<file path="src/rtl/inst_prefetch_pkg.sv">
// rtl/inst_prefetch_pkg.sv - shared types and constants for the instruction prefetch front end
// Entry layout, default sizing and the fetch state encoding.
package inst_prefetch_pkg;
   localparam int          DEFAULT_DEPTH    = 4;
   localparam int          PTR_W            = $clog2(DEFAULT_DEPTH);
   localparam int          CNT_W            = PTR_W + 1;
   localparam logic [31:0] DEFAULT_RESET_PC = 32'h0000_0000;
   localparam logic [31:0] WORD_INC         = 32'd4;

   typedef struct packed {
      logic [31:0] pc;
      logic [31:0] word;
   } fetch_entry_t;

   typedef enum logic {
      ST_RUN,
      ST_DRAIN
   } fetch_state_e;
endpackage

</file>
<file path="src/rtl/fetch_fifo.sv">
// rtl/fetch_fifo.sv - DEPTH-entry synchronous queue of fetched {pc, word} entries
// Head is read straight from storage; clear empties the queue in one cycle.
module fetch_fifo
   import inst_prefetch_pkg::*;
#(
   parameter int DEPTH = DEFAULT_DEPTH
) (
   input  logic                       clk,
   input  logic                       rst,
   input  logic                       clear,
   input  logic                       push,
   input  logic [31:0]                push_pc,
   input  logic [31:0]                push_word,
   input  logic                       pop,
   output logic [31:0]                head_pc,
   output logic [31:0]                head_word,
   output logic [$clog2(DEPTH):0]     count
);
   localparam int                QPTR_W  = $clog2(DEPTH);
   localparam int                QCNT_W  = QPTR_W + 1;
   localparam logic [QPTR_W-1:0] PTR_ONE = QPTR_W'(1);
   localparam logic [QCNT_W-1:0] CNT_ONE = QCNT_W'(1);
   localparam logic [QCNT_W-1:0] CNT_MAX = QCNT_W'(DEPTH);

   fetch_entry_t      mem_q [DEPTH];
   logic [QPTR_W-1:0] rd_ptr_q, wr_ptr_q;
   logic [QCNT_W-1:0] count_q;

   always_ff @(posedge clk) begin
      if (push) begin
         mem_q[wr_ptr_q] <= '{pc: push_pc, word: push_word};
      end
   end

   always_ff @(posedge clk) begin
      if (rst || clear) begin
         rd_ptr_q <= '0;
         wr_ptr_q <= '0;
         count_q  <= '0;
      end else begin
         if (push) wr_ptr_q <= wr_ptr_q + PTR_ONE;
         if (pop)  rd_ptr_q <= rd_ptr_q + PTR_ONE;
         if (push && !pop)      count_q <= count_q + CNT_ONE;
         else if (pop && !push) count_q <= count_q - CNT_ONE;
      end
   end

   // The credit scheme upstream makes these unreachable; they guard the invariant.
   always_ff @(posedge clk) begin
      if (!rst && !clear) begin
         if (push && !pop) assert (count_q != CNT_MAX);
         if (pop)          assert (count_q != '0);
      end
   end

   assign head_pc   = mem_q[rd_ptr_q].pc;
   assign head_word = mem_q[rd_ptr_q].word;
   assign count     = count_q;
endmodule

</file>
<file path="src/rtl/inst_prefetch.sv">
// rtl/inst_prefetch.sv - sequential instruction prefetcher with redirect flush and stale-response drain
// Optional FETCH_BYPASS_EN forwards a response straight to the datapath when the queue is empty.
module inst_prefetch
   import inst_prefetch_pkg::*;
#(
   parameter int          DEPTH    = DEFAULT_DEPTH,
   parameter logic [31:0] RESET_PC = DEFAULT_RESET_PC
) (
   input  logic        clk,
   input  logic        rst,
   input  logic        redirect,
   input  logic [31:0] redirect_pc,
   output logic        mem_req_valid,
   input  logic        mem_req_ready,
   output logic [31:0] mem_req_addr,
   input  logic        mem_rsp_valid,
   input  logic [31:0] mem_rsp_data,
   output logic        inst_valid,
   input  logic        inst_ready,
   output logic [31:0] inst,
   output logic [31:0] inst_pc
);
   localparam int            CW         = $clog2(DEPTH) + 1;
   localparam logic [CW-1:0] CNT_ONE    = CW'(1);
   localparam logic [CW:0]   CREDIT_MAX = (CW + 1)'(DEPTH);

   fetch_state_e  state_q;
   logic [31:0]   fetch_pc_q, fetch_pc_d, rsp_pc_q, rsp_pc_d;
   logic [CW-1:0] outstanding_q, outstanding_d, drop_q, drop_d, count;
   logic [31:0]   head_pc, head_word;
   logic          q_empty, req_fire, rsp_take, bypass, push, pop;

   fetch_fifo #(.DEPTH(DEPTH)) u_fifo (
      .clk       (clk),
      .rst       (rst),
      .clear     (redirect),
      .push      (push),
      .push_pc   (rsp_pc_q),
      .push_word (mem_rsp_data),
      .pop       (pop),
      .head_pc   (head_pc),
      .head_word (head_word),
      .count     (count)
   );

   // Every issued request owns a queue slot until its word is popped or dropped.
   assign q_empty       = (count == '0);
   assign mem_req_valid = !rst && !redirect && (({1'b0, count} + {1'b0, outstanding_q}) < CREDIT_MAX);
   assign mem_req_addr  = fetch_pc_q;
   assign req_fire      = mem_req_valid && mem_req_ready;
   assign rsp_take      = mem_rsp_valid && !redirect && (state_q == ST_RUN);

`ifdef FETCH_BYPASS_EN
   assign bypass = rsp_take && q_empty;
`else
   assign bypass = 1'b0;
`endif

   assign inst_valid = !q_empty || bypass;
   assign pop        = !q_empty && inst_ready && !redirect;
   assign push       = rsp_take && !(bypass && inst_ready);

   always_comb begin
      inst    = 32'h0;
      inst_pc = 32'h0;
      if (!q_empty) begin
         inst    = head_word;
         inst_pc = head_pc;
      end else if (bypass) begin
         inst    = mem_rsp_data;
         inst_pc = rsp_pc_q;
      end
   end

   always_comb begin
      fetch_pc_d    = fetch_pc_q;
      rsp_pc_d      = rsp_pc_q;
      outstanding_d = outstanding_q;
      drop_d        = drop_q;
      if (req_fire && !mem_rsp_valid)      outstanding_d = outstanding_q + CNT_ONE;
      else if (!req_fire && mem_rsp_valid) outstanding_d = outstanding_q - CNT_ONE;
      if (redirect) begin
         fetch_pc_d = redirect_pc & ~32'h3;
         rsp_pc_d   = redirect_pc & ~32'h3;
         // Everything still in flight is stale, except a response landing right now.
         drop_d     = mem_rsp_valid ? (outstanding_q - CNT_ONE) : outstanding_q;
      end else begin
         if (req_fire) fetch_pc_d = fetch_pc_q + WORD_INC;
         if (rsp_take) rsp_pc_d   = rsp_pc_q + WORD_INC;
         if (mem_rsp_valid && (state_q == ST_DRAIN)) drop_d = drop_q - CNT_ONE;
      end
   end

   always_ff @(posedge clk) begin
      if (rst) begin
         state_q       <= ST_RUN;
         fetch_pc_q    <= RESET_PC;
         rsp_pc_q      <= RESET_PC;
         outstanding_q <= '0;
         drop_q        <= '0;
      end else begin
         state_q       <= (drop_d != '0) ? ST_DRAIN : ST_RUN;
         fetch_pc_q    <= fetch_pc_d;
         rsp_pc_q      <= rsp_pc_d;
         outstanding_q <= outstanding_d;
         drop_q        <= drop_d;
      end
   end
endmodule

</file>
<file path="config.mk">
export PLATFORM = ihp-sg13g2
export DESIGN_NAME = inst_prefetch
export DESIGN_NICKNAME = d
export VERILOG_FILES = /design/src/rtl/inst_prefetch_pkg.sv /design/src/rtl/fetch_fifo.sv /design/src/rtl/inst_prefetch.sv
export SDC_FILE = /design/constraint.sdc
export NUM_CORES = 1
export LEC_CHECK = 0
export BUFFER_PORTS_ARGS = -buffer_cell sg13g2_buf_2
export CAP_MARGIN = 0
export CORE_ASPECT_RATIO = 0.7
export CORE_MARGIN = 35
export CORE_UTILIZATION = 30
export CTS_BUF_LIST = sg13g2_buf_2 sg13g2_buf_4 sg13g2_buf_8
export CTS_CLUSTER_SIZE = 7
export DETAILED_ROUTE_END_ITERATION = 7
export SLEW_MARGIN = 15
export SYNTH_ARGS = -nofsm -noshare
export SYNTH_HDL_FRONTEND = slang
export SYNTH_SLANG_ARGS = --single-unit
</file>
<file path="constraint.sdc">
create_clock -name clk -period 1.45 [get_ports clk]
set_clock_uncertainty 0.1 [all_clocks]
set_input_delay 0.2175 -clock clk [delete_from_list [all_inputs] [get_ports clk]]
set_output_delay 0.2175 -clock clk [all_outputs]
set_load 0.05 [all_outputs]
</file>
<file path="ihp-sg13g2_excerpts/config.mk">
# From ihp-sg13g2/config.mk (excerpt)
# The design's config.mk overrides what is set with ?=.
export DONT_USE_CELLS += \
sg13g2_lgcp_1 \
sg13g2_sighold \
sg13g2_slgcp_1 \
sg13g2_dfrbp_2
export MIN_ROUTING_LAYER    ?= Metal2
export MAX_ROUTING_LAYER    ?= Metal5
</file>
<file path="ihp-sg13g2_excerpts/tech.lef">
# From ihp-sg13g2/lef/sg13g2_tech.lef (excerpt)
LAYER Metal1
  TYPE ROUTING ;
  DIRECTION HORIZONTAL ;
  PITCH 0.42 ;
  WIDTH 0.16 ;
END Metal1
LAYER Metal2
  TYPE ROUTING ;
  DIRECTION VERTICAL ;
  PITCH 0.48 ;
  WIDTH 0.20 ;
END Metal2
LAYER Metal3
  TYPE ROUTING ;
  DIRECTION HORIZONTAL ;
  PITCH 0.42 ;
  WIDTH 0.20 ;
END Metal3
LAYER Metal4
  TYPE ROUTING ;
  DIRECTION VERTICAL ;
  PITCH 0.48 ;
  WIDTH 0.20 ;
END Metal4
LAYER Metal5
  TYPE ROUTING ;
  DIRECTION HORIZONTAL ;
  PITCH 0.42 ;
  WIDTH 0.20 ;
END Metal5
# From ihp-sg13g2/lef/sg13g2_stdcell.lef (excerpt)
SITE CoreSite
  CLASS CORE ;
  SIZE 0.48 BY 3.78 ;
END CoreSite
</file>
<file path="ihp-sg13g2_excerpts/setRC.tcl">
# From ihp-sg13g2/setRC.tcl (excerpt)
# kohm/um and pF/um, for estimates until the routed wires are extracted.
set_layer_rc -layer Metal2 -resistance 2.53519E-03 -capacitance 1.69121E-04
set_layer_rc -layer Metal3 -resistance 1.54329E-03 -capacitance 1.82832E-04
set_layer_rc -layer Metal4 -resistance 6.31424E-04 -capacitance 1.66454E-04
set_layer_rc -layer Metal5 -resistance 6.84051E-04 -capacitance 8.57431E-05
set_wire_rc -signal -resistance 2.07259E-03 -capacitance 1.73072E-04
set_wire_rc -clock -resistance 2.48603E-03 -capacitance 1.44812E-04
</file>
<file path="ihp-sg13g2_excerpts/cells.lib">
/* Excerpt of the cell library that the flow read, with its values unchanged. Cells: for some kinds
   of gate, the type with the most total area after synthesis (run 1). Some cells of the worst setup
   path after layout (run 1) are included. Some of that path's arcs have their delay table, with
   only the index points near the path's slews and loads. Of an arc's conditions, only those that
   set its delay on the path are kept. Other cells, attributes and tables are omitted. */
/* ihp-sg13g2/lib/sg13g2_stdcell_typ_1p20V_25C.lib */
library (sg13g2_stdcell_typ_1p20V_25C) {
  delay_model : table_lookup;
  capacitive_load_unit (1,pf);
  leakage_power_unit : "1pW";
  time_unit : "1ns";
  voltage_unit : "1V";
  nom_temperature : 25;
  nom_voltage : 1.2;
  operating_conditions (sg13g2_stdcell_typ_1p20V_25C) {
    process : 1;
    temperature : 25;
    voltage : 1.2;
  }
  lu_table_template (TIMING_DELAY_7x7ds1) {
    variable_1 : input_net_transition;
    variable_2 : total_output_net_capacitance;
  }
  cell (sg13g2_a21oi_1) {
    area : 9.072;
    cell_leakage_power : 114.477;
    pin (Y) {
      direction : "output";
      function : "!((A1*A2)+B1)";
    }
    pin (A1) {
      direction : "input";
      capacitance : 0.00301392;
    }
    pin (A2) {
      direction : "input";
      capacitance : 0.00304949;
    }
    pin (B1) {
      direction : "input";
      capacitance : 0.00287829;
    }
  }
  cell (sg13g2_and2_1) {
    area : 9.072;
    cell_leakage_power : 137.61;
    pin (X) {
      direction : "output";
      function : "(A*B)";
    }
    pin (A) {
      direction : "input";
      capacitance : 0.00254256;
    }
    pin (B) {
      direction : "input";
      capacitance : 0.00253612;
    }
  }
  cell (sg13g2_and2_2) {
    area : 10.8864;
    pin (X) {
      direction : "output";
      function : "(A*B)";
      timing () {
        related_pin : "A";
        timing_sense : positive_unate;
        timing_type : combinational;
        cell_fall (TIMING_DELAY_7x7ds1) {
          index_1 ("0.0186, 0.0966");
          index_2 ("0.001, 0.0468, 0.078");
          values ( \
            "0.0697202, 0.133796, 0.169138", \
            "0.107872, 0.173003, 0.208541" \
          );
        }
      }
    }
    pin (A) {
      direction : "input";
      capacitance : 0.00253864;
    }
    pin (B) {
      direction : "input";
      capacitance : 0.00255322;
    }
  }
  cell (sg13g2_buf_1) {
    area : 7.2576;
    cell_leakage_power : 110.317;
    pin (X) {
      direction : "output";
      function : "A";
    }
    pin (A) {
      direction : "input";
      capacitance : 0.00226339;
    }
  }
  cell (sg13g2_buf_2) {
    area : 9.072;
    pin (X) {
      direction : "output";
      function : "A";
      timing () {
        related_pin : "A";
        timing_sense : positive_unate;
        timing_type : combinational;
        cell_rise (TIMING_DELAY_7x7ds1) {
          index_1 ("0.0186, 0.0966, 0.174");
          index_2 ("0.001, 0.0468");
          values ( \
            "0.0560683, 0.126202", \
            "0.0935084, 0.164723", \
            "0.117733, 0.190429" \
          );
        }
      }
    }
    pin (A) {
      direction : "input";
      capacitance : 0.00261926;
    }
  }
  cell (sg13g2_dfrbpq_1) {
    area : 48.9888;
    cell_leakage_power : 510.516;
    pin (Q) {
      direction : "output";
      function : "IQ";
    }
    pin (CLK) {
      direction : "input";
      capacitance : 0.00276968;
    }
    pin (D) {
      direction : "input";
      capacitance : 0.00141962;
    }
    pin (RESET_B) {
      direction : "input";
      capacitance : 0.00508666;
    }
    ff (IQ,IQN) {
      clear : "RESET_B'";
      clocked_on : "CLK";
      next_state : "D";
    }
  }
  cell (sg13g2_dfrbpq_2) {
    area : 50.8032;
    pin (Q) {
      direction : "output";
      function : "IQ";
      timing () {
        related_pin : "CLK";
        timing_sense : non_unate;
        timing_type : rising_edge;
        cell_rise (TIMING_DELAY_7x7ds1) {
          index_1 ("0.0186, 0.0966, 0.174");
          index_2 ("0.0468, 0.078, 0.1296");
          values ( \
            "0.239245, 0.282804, 0.354412", \
            "0.276785, 0.320311, 0.392013", \
            "0.302456, 0.345941, 0.417511" \
          );
        }
      }
    }
    pin (CLK) {
      direction : "input";
      capacitance : 0.00277906;
    }
    pin (D) {
      direction : "input";
      capacitance : 0.00142328;
    }
    pin (RESET_B) {
      direction : "input";
      capacitance : 0.00513072;
    }
    ff (IQ,IQN) {
      clear : "RESET_B'";
      clocked_on : "CLK";
      next_state : "D";
    }
  }
  cell (sg13g2_mux2_1) {
    area : 18.144;
    cell_leakage_power : 246.339;
    pin (X) {
      direction : "output";
      function : "(!S*A0)+(S*A1)";
    }
    pin (A0) {
      direction : "input";
      capacitance : 0.00278055;
    }
    pin (A1) {
      direction : "input";
      capacitance : 0.00288461;
    }
    pin (S) {
      direction : "input";
      capacitance : 0.00505031;
    }
  }
  cell (sg13g2_mux4_1) {
    area : 38.1024;
    pin (X) {
      direction : "output";
      function : "(A0*(!S0*!S1))+(A1*(S0*!S1))+(A2*(!S0*S1))+(A3*(S0*S1))";
      timing () {
        related_pin : "S0";
        timing_sense : negative_unate;
        timing_type : combinational;
        when : "(A2 * !A3 * S1)";
        cell_fall (TIMING_DELAY_7x7ds1) {
          index_1 ("0.0186, 0.0966");
          index_2 ("0.001, 0.0234");
          values ( \
            "0.194835, 0.275779", \
            "0.234428, 0.315231" \
          );
        }
      }
    }
    pin (A0) {
      direction : "input";
      capacitance : 0.0027824;
    }
    pin (A1) {
      direction : "input";
      capacitance : 0.00275974;
    }
    pin (A2) {
      direction : "input";
      capacitance : 0.00278105;
    }
    pin (A3) {
      direction : "input";
      capacitance : 0.00284281;
    }
    pin (S0) {
      direction : "input";
      capacitance : 0.00824878;
    }
    pin (S1) {
      direction : "input";
      capacitance : 0.00501805;
    }
  }
}
</file>
# Use of the excerpt's cells after synthesis (run 1)
[synth_cell_usage]
columns = ["lib_cell", "count", "total_area_um2"]
rows = [
  ["dfrbpq_1", 324, 15872.4],
  ["mux2_1", 254, 4608.6],
  ["mux4_1", 62, 2362.3],
  ["and2_1", 77, 698.5],
  ["buf_1", 78, 566.1],
  ["buf_2", 49, 444.5],
  ["a21oi_1", 46, 417.3],
  ["other types (27)", 390, 3925.6],
  ["all cells", 1280, 28895.3],
]

# Cell delays on the worst setup path of the routed design (run 1)
# Extracted parasitics: loads include the wires, and delays are computed at the effective capacitance, not at the whole load.
[layout_path_start]
path_kind = "flip-flop to output port"
launch_clock_arrival_ns = 0.3236
[layout_arcs]
columns = ["lib_cell", "pins", "edges", "wire_delay_in_ns", "input_slew_ns", "fanout", "output_load_pF", "cell_delay_ns"]
rows = [
  ["dfrbpq_2", "CLK to Q", "rise to rise", 0.0000, 0.0333, 3, 0.0579, 0.2612],
  ["buf_16", "A to X", "rise to rise", 0.0005, 0.1243, 8, 0.1425, 0.1253],
  ["buf_2", "A to X", "rise to rise", 0.0043, 0.0522, 1, 0.0105, 0.0869],
  ["mux4_1", "S0 to X", "rise to fall", 0.0001, 0.0336, 1, 0.0148, 0.2523],
  ["and2_2", "A to X", "fall to fall", 0.0004, 0.0750, 1, 0.0120, 0.1128],
  ["buf_8", "A to X", "fall to fall", 0.0002, 0.0339, 1, 0.0581, 0.0894],
]
[layout_capture]
t_arrival_ns = 1.2591
required_ns = 1.1325
setup_slack_ns = -0.1266

==> results.env, run 1 <==
SYNTH.FF_LATCH_COUNT=324
HOLD_CLASS='in -> reg'
SYNTH_SEQUENTIAL_AREA_RATIO=0.549
INSTANCES_NO_FILL=1999
ROUTED-VIA-COUNT=11400
GRT_PASS1_VIAS=12200
FINAL_LAYOUT_SIZE_SUFFIX_GT1_FRAC=0.216
CTS-ROOT-BUF='buf_8'
YOSYS_WARNINGS=1
DRT_PASS1_ITERATIONS=4
CORE_AREA_MM2=0.0938
WORSTSKEWPAIRLATENCY_NS=0.32
GR-TOTAL-OVERFLOW=0
CLOCK_SINKS=324
STD_CELL_ROWS=67
TOT_PWR_uW=22000
RSZ_0062_RAISED_AFTER_GLOBAL_ROUTING='true'
MIN_FROM='redirect_pc[16]'
HOLD_VIOL=0
DRT_DRC_VIOLATIONS_LEFT=0
SYNTH_CELL_TYPE_COUNT=34
POWER_PER_CELL_AREA_mW_PER_MM2=571
MAX-CAP-VIOLATIONS=0
CRITICAL_PATH.ENDPOINT_TYPE='primary output'
SETUP.WORST_PATH.CLASS='reg -> out'
FLOORPLAN.DIE.HEIGHT_UM=330
PLACER_S_FINAL_ROUTABILITY_CONGESTION_ESTIMATE=0.486
POST_DRT_VIA_CELL_RATIO=5.71
ROUTED_WL_UM=65900
POSTSYNTH.TOPFLOPCELL='dfrbpq_1'
CRITPATHARRIVALTIME_NS=1.26
ANTENNA_FOUND_INITIAL=0
NUMBER_OF_MAX_SLEW_VIOLATIONS_IN_THE_FINAL_REPORT=0
REG2REGPATHDEPTH=11
AREAGROWTHSYNTHTOFINISH_PCT=33.2
VIOLATIONS='negative setup slack'
ROUTE.METAL4.WL_UM=1020
GRT_PASS1_WL_UM=95000
CRITICAL_PATH_FANOUT_MAX=8
CLK_PIN_SLEW_WORST_PATHS_NS=0.03
POST-SYNTH-TOP-AREA-CELL='dfrbpq_1'
CTSLONGESTPATHBUFFERS=3
FLOORPLAN.IO_PINS=168
DPL.HPWL_UM=51000
PLACED_CELLS=1853
POST-SYNTH-TOP-COUNT-CELL='dfrbpq_1'
ROUTE.METAL3.WL_UM=26900
LAYOUT_FILLER_CELL_COUNT=5493
WORSTHOLDPATHCELLS=3
POWER_LEAKAGE_uW=3.76
MIN_TO='mem_req_addr[16]'
SYNTH.AVG_CELL_AREA_UM2=22.6
REG2REG_SETUP_SLACK_NS=-0.07
POST-ROUTE-MIN-PERIOD_NS=1.58
SYNTH_CELLS=1280
CTS-BUFFERS-INSERTED=56
REG2REG_TO='mem_req_addr[9]'
DRTANTENNAVIOLNETS=0
SYNTH_TOP_CELLS_BY_AREA='dfrbpq_1 55%, mux2_1 16%, mux4_1 8.2%, and2_1 2.4%, buf_1 2.0%'
CLOCK.FMAX_GHz=0.634
GLOBAL_ROUTE.USAGE.TOTAL=0.0569
STATUS='complete, but fails checks'
STARTPOINT_TYPE='flop'
GRT_START_MAX_NET_PINS=9
DESIGN.DIE.AREA_MM2=0.145
TAP-CELL-COUNT=0
POST_SYNTH_MOST_FREQUENT_CELLS='324 x dfrbpq_1, 254 x mux2_1, 78 x buf_1'
DRT_ITER0_DRC=477
CRITICAL_PATH.REG2REG.STARTPOINT='u_fifo.count[0]'
MAX-SLEW-MARGIN-REL=0.895
DATA_REQUIRED_TIME_OF_THE_CRITICAL_PATH_NS=1.13
DRT-METAL2-WL_UM=38000
FINALWORSTSETUPSLACK_NS=-0.127
WORST-SLEW-PIN-TRANSITION_NS=0.264
IO_BUFFER_COUNT=161
PEAKVDDDROP_mV=8.22
WL_PER_CELL_UM=33.0
FINISH.NET_COUNT=2053
MIN_PERIOD_OVER_PERIOD=1.09
MAX_FANOUT_VIOLATION_COUNT=0
NETLIST_AREA_MM2=0.0289
INITIAL_CORE_UTIL=0.308
SYNTH_TOP_AREA_SHARE=0.549
TRITONCTS_CLOCK_TREE='built'
FLOORPLAN.DIE.WIDTH_UM=441
HTREE_NUM_LEVELS=3
SETUP_VIOL_COUNT_FINAL=74
worst max-delay path by stage:
stage	start	to	slack, ns	cells after the start
after detailed placement	mem_rsp_valid	u_fifo.mem_q[0][8]	-0.46	9
after global placement	mem_rsp_valid	rsp_pc_q[12]	-0.06	8
after floorplan	flop	inst[20]	-0.05	4
after CTS	flop	inst_pc[21]	-0.19	5
final	flop	inst_pc[22]	-0.13	5
after global routing	flop	inst_pc[28]	-0.23	5
through the flow:
stage | util | cell area, um2 | setup TNS [ns] | setup slack, ns | hold WS [ns]
after floorplan | - | 31300 | -0.930 | -0.0465 | 0.162
final | 0.410 | 38500 | -5.29 | -0.127 | 0.0484
after global placement | 0.365 | 34200 | -0.721 | -0.0631 | 0.176
after detailed placement | 0.365 | 34200 | -15.30 | -0.463 | 0.179
after global routing | 0.410 | 38500 | -13.76 | -0.230 | -0.000281
after CTS | 0.396 | 37200 | -8.12 | -0.187 | 0.000477
routing by layer:
layer / up-vias / GRT usage / part of all wire
Metal5: - / 0 / 0
Metal4: 0 / 0.000201 / 0.015
Metal3: 173 / 0.0882 / 0.41
Metal2: 5210 / 0.145 / 0.58
Metal1: 6024 / - / -
power breakdown:
part	total, uW	internal, uW	switching [uW]
logic	2610	1460	1150
clock network	5530	3120	2410
registers	13800	13500	366
total	22000	18100	3930
placed cells by master, fill, tap and decap left out, drive strengths merged:
master,instances
antennanp,2
buf,481
xnor2,25
or2,4
dlygate4sd3,44
tiehi,324
nor2,39
nor4,34
and4,10
nand2b,9
xor2,9
a22oi,21
nand3b,3
mux4,62
nor2b,11
or3,15
and3,13
nand4,19
nand2,44
tielo,4
a21o,8
or4,1
nor3,20
inv,22
o21ai,45
dfrbpq,324
nand3,25
mux2,254
and2,77
a21oi,46
a221oi,4
flip-flops by register name (all words and copies together), names as in the netlist, named ones only:
name             flops
state_q              1
outstanding_q        3
u_fifo.count         3
rsp_pc_q            30
u_fifo.mem_q       248
drop_q               3
mem_req_addr        30
u_fifo.rd_ptr_q      2
u_fifo.wr_ptr_q      2
repair_timing:
item / in CTS / in global routing
endpoints found under the setup margin: 100 / 191
gates resized for setup: 127 / 127
setup buffers: 8 / 25
pin swaps: 7 / 78
hold endpoints to repair: 141 / 1
hold buffers: 43 / 1
area by class of cell:
cell class	instances	area, um2	share of cell area
Antenna cell	2	10.9	0.000283
Clock buffer	71	1490	0.0386
Clock inverter	1	7.26	0.000189
Inverter	21	120	0.00311
Multi-Input combinational cell	798	12100	0.313
Sequential cell	324	15900	0.413
Tie cell	328	2380	0.0618
Timing Repair Buffer	454	6540	0.170
critical path, stage by stage, from the launching register on:
cell,delay (ns)
dfrbpq_2,0.26
buf_16,0.13
buf_2,0.09
mux4_1,0.25
and2_2,0.11
buf_8,0.09
kinds of logic after synthesis:
family / synth area share
and+or+nand+nor: 0.107
DFF: 0.549
other: 0.000502
AOI/OAI and AO/OA: 0.0420
buffers and inverters: 0.0429
muxes: 0.241
xor gates and xnor gates: 0.0171
Note: power is estimated with default switching activity, not from simulation.
==> inputs of run 2 (changes only) <==
--- a/config.mk
+++ b/config.mk
@@ -13,6 +13,7 @@
 export CTS_BUF_LIST = sg13g2_buf_2 sg13g2_buf_4 sg13g2_buf_8
 export CTS_CLUSTER_SIZE = 7
 export DETAILED_ROUTE_END_ITERATION = 7
+export RECOVER_POWER = 100
 export SLEW_MARGIN = 15
 export SYNTH_ARGS = -nofsm -noshare
 export SYNTH_HDL_FRONTEND = slang
==> run 2 against run 1 <==
- the flow still finishes with violations (negative setup slack)
- cell area fell by 0.66%
- routed wire length barely moved
- count of clock-buffer cells in the layout did not move
- combinational power barely moved
- sequential power barely moved
- flip-flop and latch count did not move
- worst setup slack got worse by 0.0032 ns
- largest power group unchanged
- highest routed layer is now Metal5
==> results.env, run 2 (same netlist as run 1, synthesis figures left out) <==
STATUS='complete, but fails checks'
VIOLATIONS='negative setup slack'
POWER.SHARE.COMBINATIONAL=0.118  # about the same
POWER_LEAKAGE_uW=3.76  # +0.14%
GRT_PASS1_VIAS=12200  # unchanged
MAX-CAP-VIOLATIONS=0  # unchanged
HOLD_VIOL=0  # unchanged
FLOORPLAN.DIE.HEIGHT_UM=330  # unchanged
DESIGN.DIE.AREA_MM2=0.145  # unchanged
SETUP.WORST_PATH.CLASS='reg -> out'
SETUP_VIOL_COUNT_FINAL=192  # +160%
DRT_ITER0_DRC=498  # +4.4%
UTILIZATION=0.407  # -0.00271
CRITICAL_PATH.ENDPOINT_TYPE='primary output'
DPL.HPWL_UM=51000  # unchanged
CORE_AREA_MM2=0.0938  # unchanged
PWR-SHARE-SEQ=0.630  # about the same
ROUTED_WL_UM=65900  # about the same
LARGEST_REG_FLOPS=248  # unchanged
ROUTE.METAL4.WL_UM=1060  # +4.6%
ANTENNA-DIODE-COUNT=0  # -2
FINAL_LAYOUT_SIZE_SUFFIX_GT1_FRAC=0.193  # -0.0230
CTS-ROOT-BUF='buf_8'
HOLD_CLASS='in -> reg'
TRITONCTS_CLOCK_TREE='built'
LAYOUT_FILLER_CELL_COUNT=5528  # +0.64%
CRITICAL_PATH_FANOUT_MAX=8  # unchanged
HOLD_WS_NS=0.0459  # -0.00253 ns
POWER_PER_CELL_AREA_mW_PER_MM2=574  # +0.59%
WORST-SLEW-PIN-TRANSITION_NS=0.334  # +0.0695 ns
STD_CELL_ROWS=67  # unchanged
TAP-CELL-COUNT=0  # unchanged
IO_BUFFER_COUNT=161  # unchanged
MAX_FANOUT_VIOLATION_COUNT=0  # unchanged
HTREE_NUM_LEVELS=3  # unchanged
FLOORPLAN.DIE.WIDTH_UM=441  # unchanged
TOT_PWR_uW=22000  # about the same
DRTANTENNAVIOLNETS=0  # unchanged
DATA_REQUIRED_TIME_OF_THE_CRITICAL_PATH_NS=1.13  # about the same
CLOCK.FMAX_GHz=0.633  # -0.20%
PLACEMENT.CELL_AREA_MM2=0.0342  # unchanged
WORSTSKEWPAIRLATENCY_NS=0.32  # about the same
PLACER_S_FINAL_ROUTABILITY_CONGESTION_ESTIMATE=0.486  # unchanged
POST_DRT_VIA_CELL_RATIO=5.74  # +0.57%
MIN_PERIOD_OVER_PERIOD=1.09  # +0.00220
GLOBAL_ROUTE.USAGE.TOTAL=0.0569  # unchanged
STARTPOINT_TYPE='flop'
WL_PER_CELL_UM=33.0  # about the same
ROUTED-VIA-COUNT=11500  # +0.46%
AREAGROWTHSYNTHTOFINISH_PCT=32.3
CLOCK_SINKS=324  # unchanged
GRT_START_MAX_NET_PINS=9  # unchanged
FIN_AREA_MM2=0.0382  # -0.66%
NETSWITCHINGPOWER_uW=3930  # about the same
FINAL_CELL_MIX='324 x tiehi, 314 x dfrbpq_1, 254 x mux2_1, 152 x buf_1, 148 x buf_8'
PEAKVDDDROP_mV=8.23  # +0.17%
FLOORPLAN.IO_PINS=168  # unchanged
FINISH.NET_COUNT=2053  # unchanged
ANTENNA_FOUND_INITIAL=0  # unchanged
CTSLONGESTPATHBUFFERS=3  # unchanged
CRITPATHARRIVALTIME_NS=1.26  # about the same
PRE_CTS_SLACK_NS=-0.463  # unchanged
POST-ROUTE-MIN-PERIOD_NS=1.58  # +0.00320 ns
INITIAL_CORE_UTIL=0.308  # unchanged
FINAL_COMMON_CELL='tiehi'
DRT-METAL2-WL_UM=37900  # -0.32%
DRT_PASS1_ITERATIONS=4  # unchanged
RSZ_0062_RAISED_AFTER_GLOBAL_ROUTING='true'
DRT_DRC_VIOLATIONS_LEFT=0  # unchanged
ROUTE.METAL3.WL_UM=26900  # -0.13%
FINALWORSTSETUPSLACK_NS=-0.130  # -0.00320 ns
CTS-BUFFERS-INSERTED=56  # unchanged
NUMBER_OF_MAX_SLEW_VIOLATIONS_IN_THE_FINAL_REPORT=0  # unchanged
POWER.SHARE.CLOCK=0.252  # about the same
MAX-SLEW-MARGIN-REL=0.867  # -0.0277
POWER.SHARE.SWITCHING=0.179  # about the same
GR-TOTAL-OVERFLOW=0  # unchanged
CLK_PIN_SLEW_WORST_PATHS_NS=0.03  # about the same
INTERNAL_POWER_uW=18000  # about the same
LARGEST_REGISTER='u_fifo.mem_q'
GRT_PASS1_WL_UM=95000  # unchanged
==> run 2: worst paths after layout <==
check / start / to / slack (ns) / cells after the start
worst min-delay path: redirect_pc[31] / mem_req_addr[31] / 0.05 / 3
worst min register to register: u_fifo.mem_q[3][59] / u_fifo.mem_q[3][59] / 0.19 / 2
worst max-delay path: flop / inst_pc[22] / -0.13 / 5
worst max register to register: u_fifo.count[0] / mem_req_addr[29] / -0.10 / 8
==> run 2: per-stage QoR <==
stage	std cells	setup TNS [ns]
floorplan	1606	-0.930
global placement	1852	-0.721
detailed placement	1853	-15.30
CTS	1976	-8.12
global route	1997	-33.30
finish	1997	-9.36
==> run 2: power by group through the flow <==
stage	combinational [uW]	clock [uW]	sequential, uW
2_1_floorplan	1590	0	13900
3_3_place_gp	2250	0	13900
3_5_place_dp	2300	0	14000
4_1_cts	2490	5620	13800
5_1_grt	2800	5970	13900
6_report	2590	5530	13800
==> run 2: critical path, cell delays in order, from the launching register on <==
cell	delay, ns
dfrbpq_2	0.26
buf_16	0.13
buf_2	0.09
mux4_1	0.25
and2_2	0.11
buf_8	0.09
==> run 2: routing by layer <==
| layer | global-route usage | share of wire | vias to the layer above |
|---|---|---|---|
| Metal2 | 0.145 | 0.58 | 5235 |
| Metal3 | 0.0882 | 0.41 | 191 |
| Metal1 | - | - | 6027 |
| Metal5 | 0 | 0.0010 | - |
| Metal4 | 0.000201 | 0.016 | 7 |
==> run 2: timing repair <==
item,4_1_cts,5_1_grt
gates resized for setup,127,127
hold endpoints to repair,141,1
endpoints found under the setup margin,100,191
setup buffers,8,25
pin swaps,7,78
hold buffers,43,1
==> run 2: layout make-up <==
| class | count | area [um2] | area share |
|---|---|---|---|
| timing repair buffer | 454 | 6320 | 0.165 |
| tie | 328 | 2380 | 0.0622 |
| sequential | 324 | 15900 | 0.416 |
| clock buffer | 71 | 1490 | 0.0389 |
| multi-input combinational | 798 | 12000 | 0.315 |
| clock inverter | 1 | 7.26 | 0.000190 |
| inverter | 21 | 120 | 0.00313 |
==> inputs of run 3 (changes only) <==
--- a/config.mk
+++ b/config.mk
@@ -5,6 +5,7 @@
 export SDC_FILE = /design/constraint.sdc
 export NUM_CORES = 1
 export LEC_CHECK = 0
+export ABC_AREA = 1
 export BUFFER_PORTS_ARGS = -buffer_cell sg13g2_buf_2
 export CAP_MARGIN = 0
 export CORE_ASPECT_RATIO = 0.7
==> run 3 against run 2 <==
- the flow still finishes with violations (negative setup slack)
- global-route usage is 0.57 points higher
- cell count is 38% higher
- routed wire length is 9.9% higher
- die area is 0.48% higher
- synthesized cell count is 49% higher
- first-iteration DRC count is 36% higher
- largest cell class unchanged
==> results.env, run 3 <==
WL_PER_CELL_UM=26.3  # -20%
STATUS='complete, but fails checks'
FIN_AREA_MM2=0.0420  # +9.9%
GR-TOTAL-OVERFLOW=0  # unchanged
FLOORPLAN.DIE.HEIGHT_UM=330  # +0.23%
MAX-SLEW-MARGIN-REL=0.900  # +0.0326
SYNTH.AVG_CELL_AREA_UM2=15.2  # -33%
SYNTH_TOP_AREA_SHARE=0.546  # -0.00321
POST_DRT_VIA_CELL_RATIO=5.52  # -3.8%
SETUP_VIOL_COUNT_FINAL=97  # -49%
REG2REG_SETUP_SLACK_NS=-0.89  # -0.79 ns
SYNTH_CELL_TYPE_COUNT=32  # -5.9%
CRITPATHARRIVALTIME_NS=2.43  # +1.17 ns
FINISH.NET_COUNT=2823  # +38%
WORST-SLEW-PIN-TRANSITION_NS=0.252  # -0.0817 ns
RSZ_0062_RAISED_AFTER_GLOBAL_ROUTING='true'
CRITICAL_PATH.ENDPOINT_TYPE='flop'
CLK_PIN_SLEW_WORST_PATHS_NS=0.03  # about the same
ROUTED_WL_UM=72400  # +9.9%
FLOORPLAN.IO_PINS=168  # unchanged
YOSYS_WARNINGS=1  # unchanged
POST-SYNTH-TOP-COUNT-CELL='o21ai_1'
CRITICAL_PATH.REG2REG.STARTPOINT='mem_req_addr[4]'
FINAL_CELL_MIX='334 x o21ai_1, 324 x tiehi, 314 x dfrbpq_1, 307 x nand2_1, 207 x buf_1'
FINALWORSTSETUPSLACK_NS=-0.887  # -0.758 ns
TRITONCTS_CLOCK_TREE='built'
ANTENNA-DIODE-COUNT=0  # unchanged
MIN_TO='u_fifo.mem_q[3][1]'
FINAL_LAYOUT_SIZE_SUFFIX_GT1_FRAC=0.231  # +0.0385
TAP-CELL-COUNT=0  # unchanged
PEAKVDDDROP_mV=13.1  # +59%
LARGEST_REGISTER='u_fifo.mem_q'
DRTANTENNAVIOLNETS=0  # unchanged
WORSTHOLDPATHCELLS=3  # unchanged
HOLD_CLASS='in -> reg'
GRT_PASS1_VIAS=15600  # +28%
POST-SYNTH-TOP-AREA-CELL='dfrbpq_1'
NUMBER_OF_MAX_SLEW_VIOLATIONS_IN_THE_FINAL_REPORT=0  # unchanged
SETUP.WORST_PATH.CLASS='reg -> reg'
POWER_LEAKAGE_uW=3.67  # -2.5%
CORE_AREA_MM2=0.0956  # +1.9%
CTS-ROOT-BUF='buf_8'
MIN_PERIOD_OVER_PERIOD=1.61  # +0.522
MAX-CAP-VIOLATIONS=0  # unchanged
POWER_PER_CELL_AREA_mW_PER_MM2=497  # -13%
FLOORPLAN.DIE.WIDTH_UM=442  # +0.25%
DATA_REQUIRED_TIME_OF_THE_CRITICAL_PATH_NS=1.54  # +0.41 ns
ROUTED-VIA-COUNT=15200  # +33%
CTSLONGESTPATHBUFFERS=3  # unchanged
DRT_ITER0_DRC=677  # +36%
GRT_START_MAX_NET_PINS=9  # unchanged
PLACEMENT.CELL_AREA_MM2=0.0358  # +4.5%
AREAGROWTHSYNTHTOFINISH_PCT=44.6
NETLIST_AREA_MM2=0.0291  # +0.59%
REG2REG_TO='mem_req_addr[31]'
STARTPOINT_TYPE='flop'
DRT_PASS1_ITERATIONS=6  # +2
LARGEST_REG_FLOPS=248  # unchanged
CRITICAL_PATH_FANOUT_MAX=4  # -4
DPL.HPWL_UM=54000  # +6.0%
DESIGN.DIE.AREA_MM2=0.146  # +0.48%
PLACER_S_FINAL_ROUTABILITY_CONGESTION_ESTIMATE=0.509  # +4.7%
POST-ROUTE-MIN-PERIOD_NS=2.34  # +0.758 ns
CLOCK_SINKS=324  # unchanged
WORSTSKEWPAIRLATENCY_NS=0.32  # about the same
STD_CELL_ROWS=68  # +1.5%
SYNTH.FF_LATCH_COUNT=324  # unchanged
CTS-BUFFERS-INSERTED=56  # unchanged
MIN_FROM='mem_rsp_data[1]'
GRT_PASS1_WL_UM=109000  # +15%
IO_BUFFER_COUNT=161  # unchanged
HOLD_VIOL=0  # unchanged
REG2REGPATHDEPTH=16  # +8
FINAL_COMMON_CELL='o21ai_1'
POST_SYNTH_MOST_FREQUENT_CELLS='334 x o21ai_1, 324 x dfrbpq_1, 323 x nand2_1'
VIOLATIONS='negative setup slack'
MAX_FANOUT_VIOLATION_COUNT=0  # unchanged
INITIAL_CORE_UTIL=0.304  # -0.00392
DRT_DRC_VIOLATIONS_LEFT=0  # unchanged
HTREE_NUM_LEVELS=3  # unchanged
SYNTH_CELLS=1910  # +49%
GLOBAL_ROUTE.USAGE.TOTAL=0.0627  # +0.00572
ANTENNA_FOUND_INITIAL=0  # unchanged
SYNTH_SEQUENTIAL_AREA_RATIO=0.546  # -0.00321
CLOCK.FMAX_GHz=0.428  # -32%
SYNTH_TOP_CELLS_BY_AREA='dfrbpq_1 55%, o21ai_1 10%, nand2_1 8.1%, a21oi_1 6.6%, nand2b_1 4.1%'
UTILIZATION=0.440  # +0.0321
POSTSYNTH.TOPFLOPCELL='dfrbpq_1'
-- run 3: cell types whose count changed in the layout (fill, tap and decap cells not counted), moves of 55 or more --
cell / delta
o21ai_1: +289
nand2_1: +263
mux2_1: -254
inv_1: +153
a21oi_2: +123
nand2b_1: +122
nand3_1: +82
mux4_1: -62
and2_1: -60
buf_1: +55
-- run 3: how the worst max path moves through the flow --
stage | startpoint | end | cells past startpoint
after floorplan | mem_req_addr[2] | mem_req_addr[31] | 17
after global placement | mem_req_addr[4] | mem_req_addr[28] | 16
after detailed placement | mem_req_addr[4] | mem_req_addr[31] | 16
after CTS | mem_req_addr[2] | mem_req_addr[30] | 16
after global routing | mem_req_addr[4] | mem_req_addr[31] | 16
final | mem_req_addr[4] | mem_req_addr[31] | 16
-- run 3: worst max-delay path, cell delays in order, from the launching register on --
cell,delay [ns]
dfrbpq_2,0.19
nand3_1,0.12
nor2b_2,0.08
nand4_1,0.17
nor3_2,0.12
nand4_1,0.17
nor3_2,0.12
nand4_1,0.17
nor3_2,0.12
nand3_1,0.12
nor3_2,0.11
nand3_1,0.18
nor3_2,0.16
buf_1,0.11
nand3_1,0.06
nand3_1,0.06
a21oi_2,0.05
-- run 3: power by group --
part | switching, uW | total, uW | internal [uW]
logic | 1270 | 2220 | 949
clock network | 2390 | 5390 | 3000
registers | 243 | 13300 | 13000
-- run 3: what timing repair did --
item,4_1_cts,5_1_grt
pin swaps,109,105
hold buffers,12,1
hold endpoints to repair,22,1
endpoints found under the setup margin,98,124
resized for setup,429,120
setup buffers,118,48
-- run 3: cell type report --
cell class	count	area, um2
tie cells	328	2380
repair buffers	596	9370
clock inverters	1	7.26
clock buffers	62	1400
fillers	5656	53600
multi-input cells	1261	11900
inverters	186	1070
flip-flops and latches	324	15900
-- run 3: kinds of logic after synthesis --
family | after synthesis | share of synthesized area
buffers and inverters | 323 | 0.0724
AND/OR/NAND/NOR | 661 | 0.189
other | 2 | 0.000499
AO/OA/AOI/OAI | 591 | 0.188
XOR/XNOR | 9 | 0.00449
flip-flops | 324 | 0.546
-- run 3: through the flow --
| stage | std cells | TNS (ns) | power, uW | setup WS, ns | hold slack [ns] |
|---|---|---|---|---|---|
| 2_1_floorplan | 2236 | -15.27 | 14600 | -0.993 | 0.166 |
| 3_3_place_gp | 2612 | -14.00 | 15200 | -0.798 | 0.174 |
| 3_5_place_dp | 2613 | -17.74 | 15300 | -0.899 | 0.178 |
| 4_1_cts | 2773 | -30.22 | 20900 | -0.887 | 0.0000224 |
| 5_1_grt | 2758 | -39.75 | 21600 | -1.11 | 0.00239 |
| 6_report | 2758 | -24.60 | 20900 | -0.887 | 0.0451 |
-- run 3: layer usage --
layer | vias to the layer above | share of wire | wire [um] | GRT usage
Metal1 | 7971 | - | - | -
Metal2 | 6953 | 0.53 | 38600 | 0.151
Metal3 | 303 | 0.45 | 32300 | 0.104
Metal4 | 4 | 0.020 | 1480 | 0.000601
Metal5 | - | 0.00032 | 23 | 0
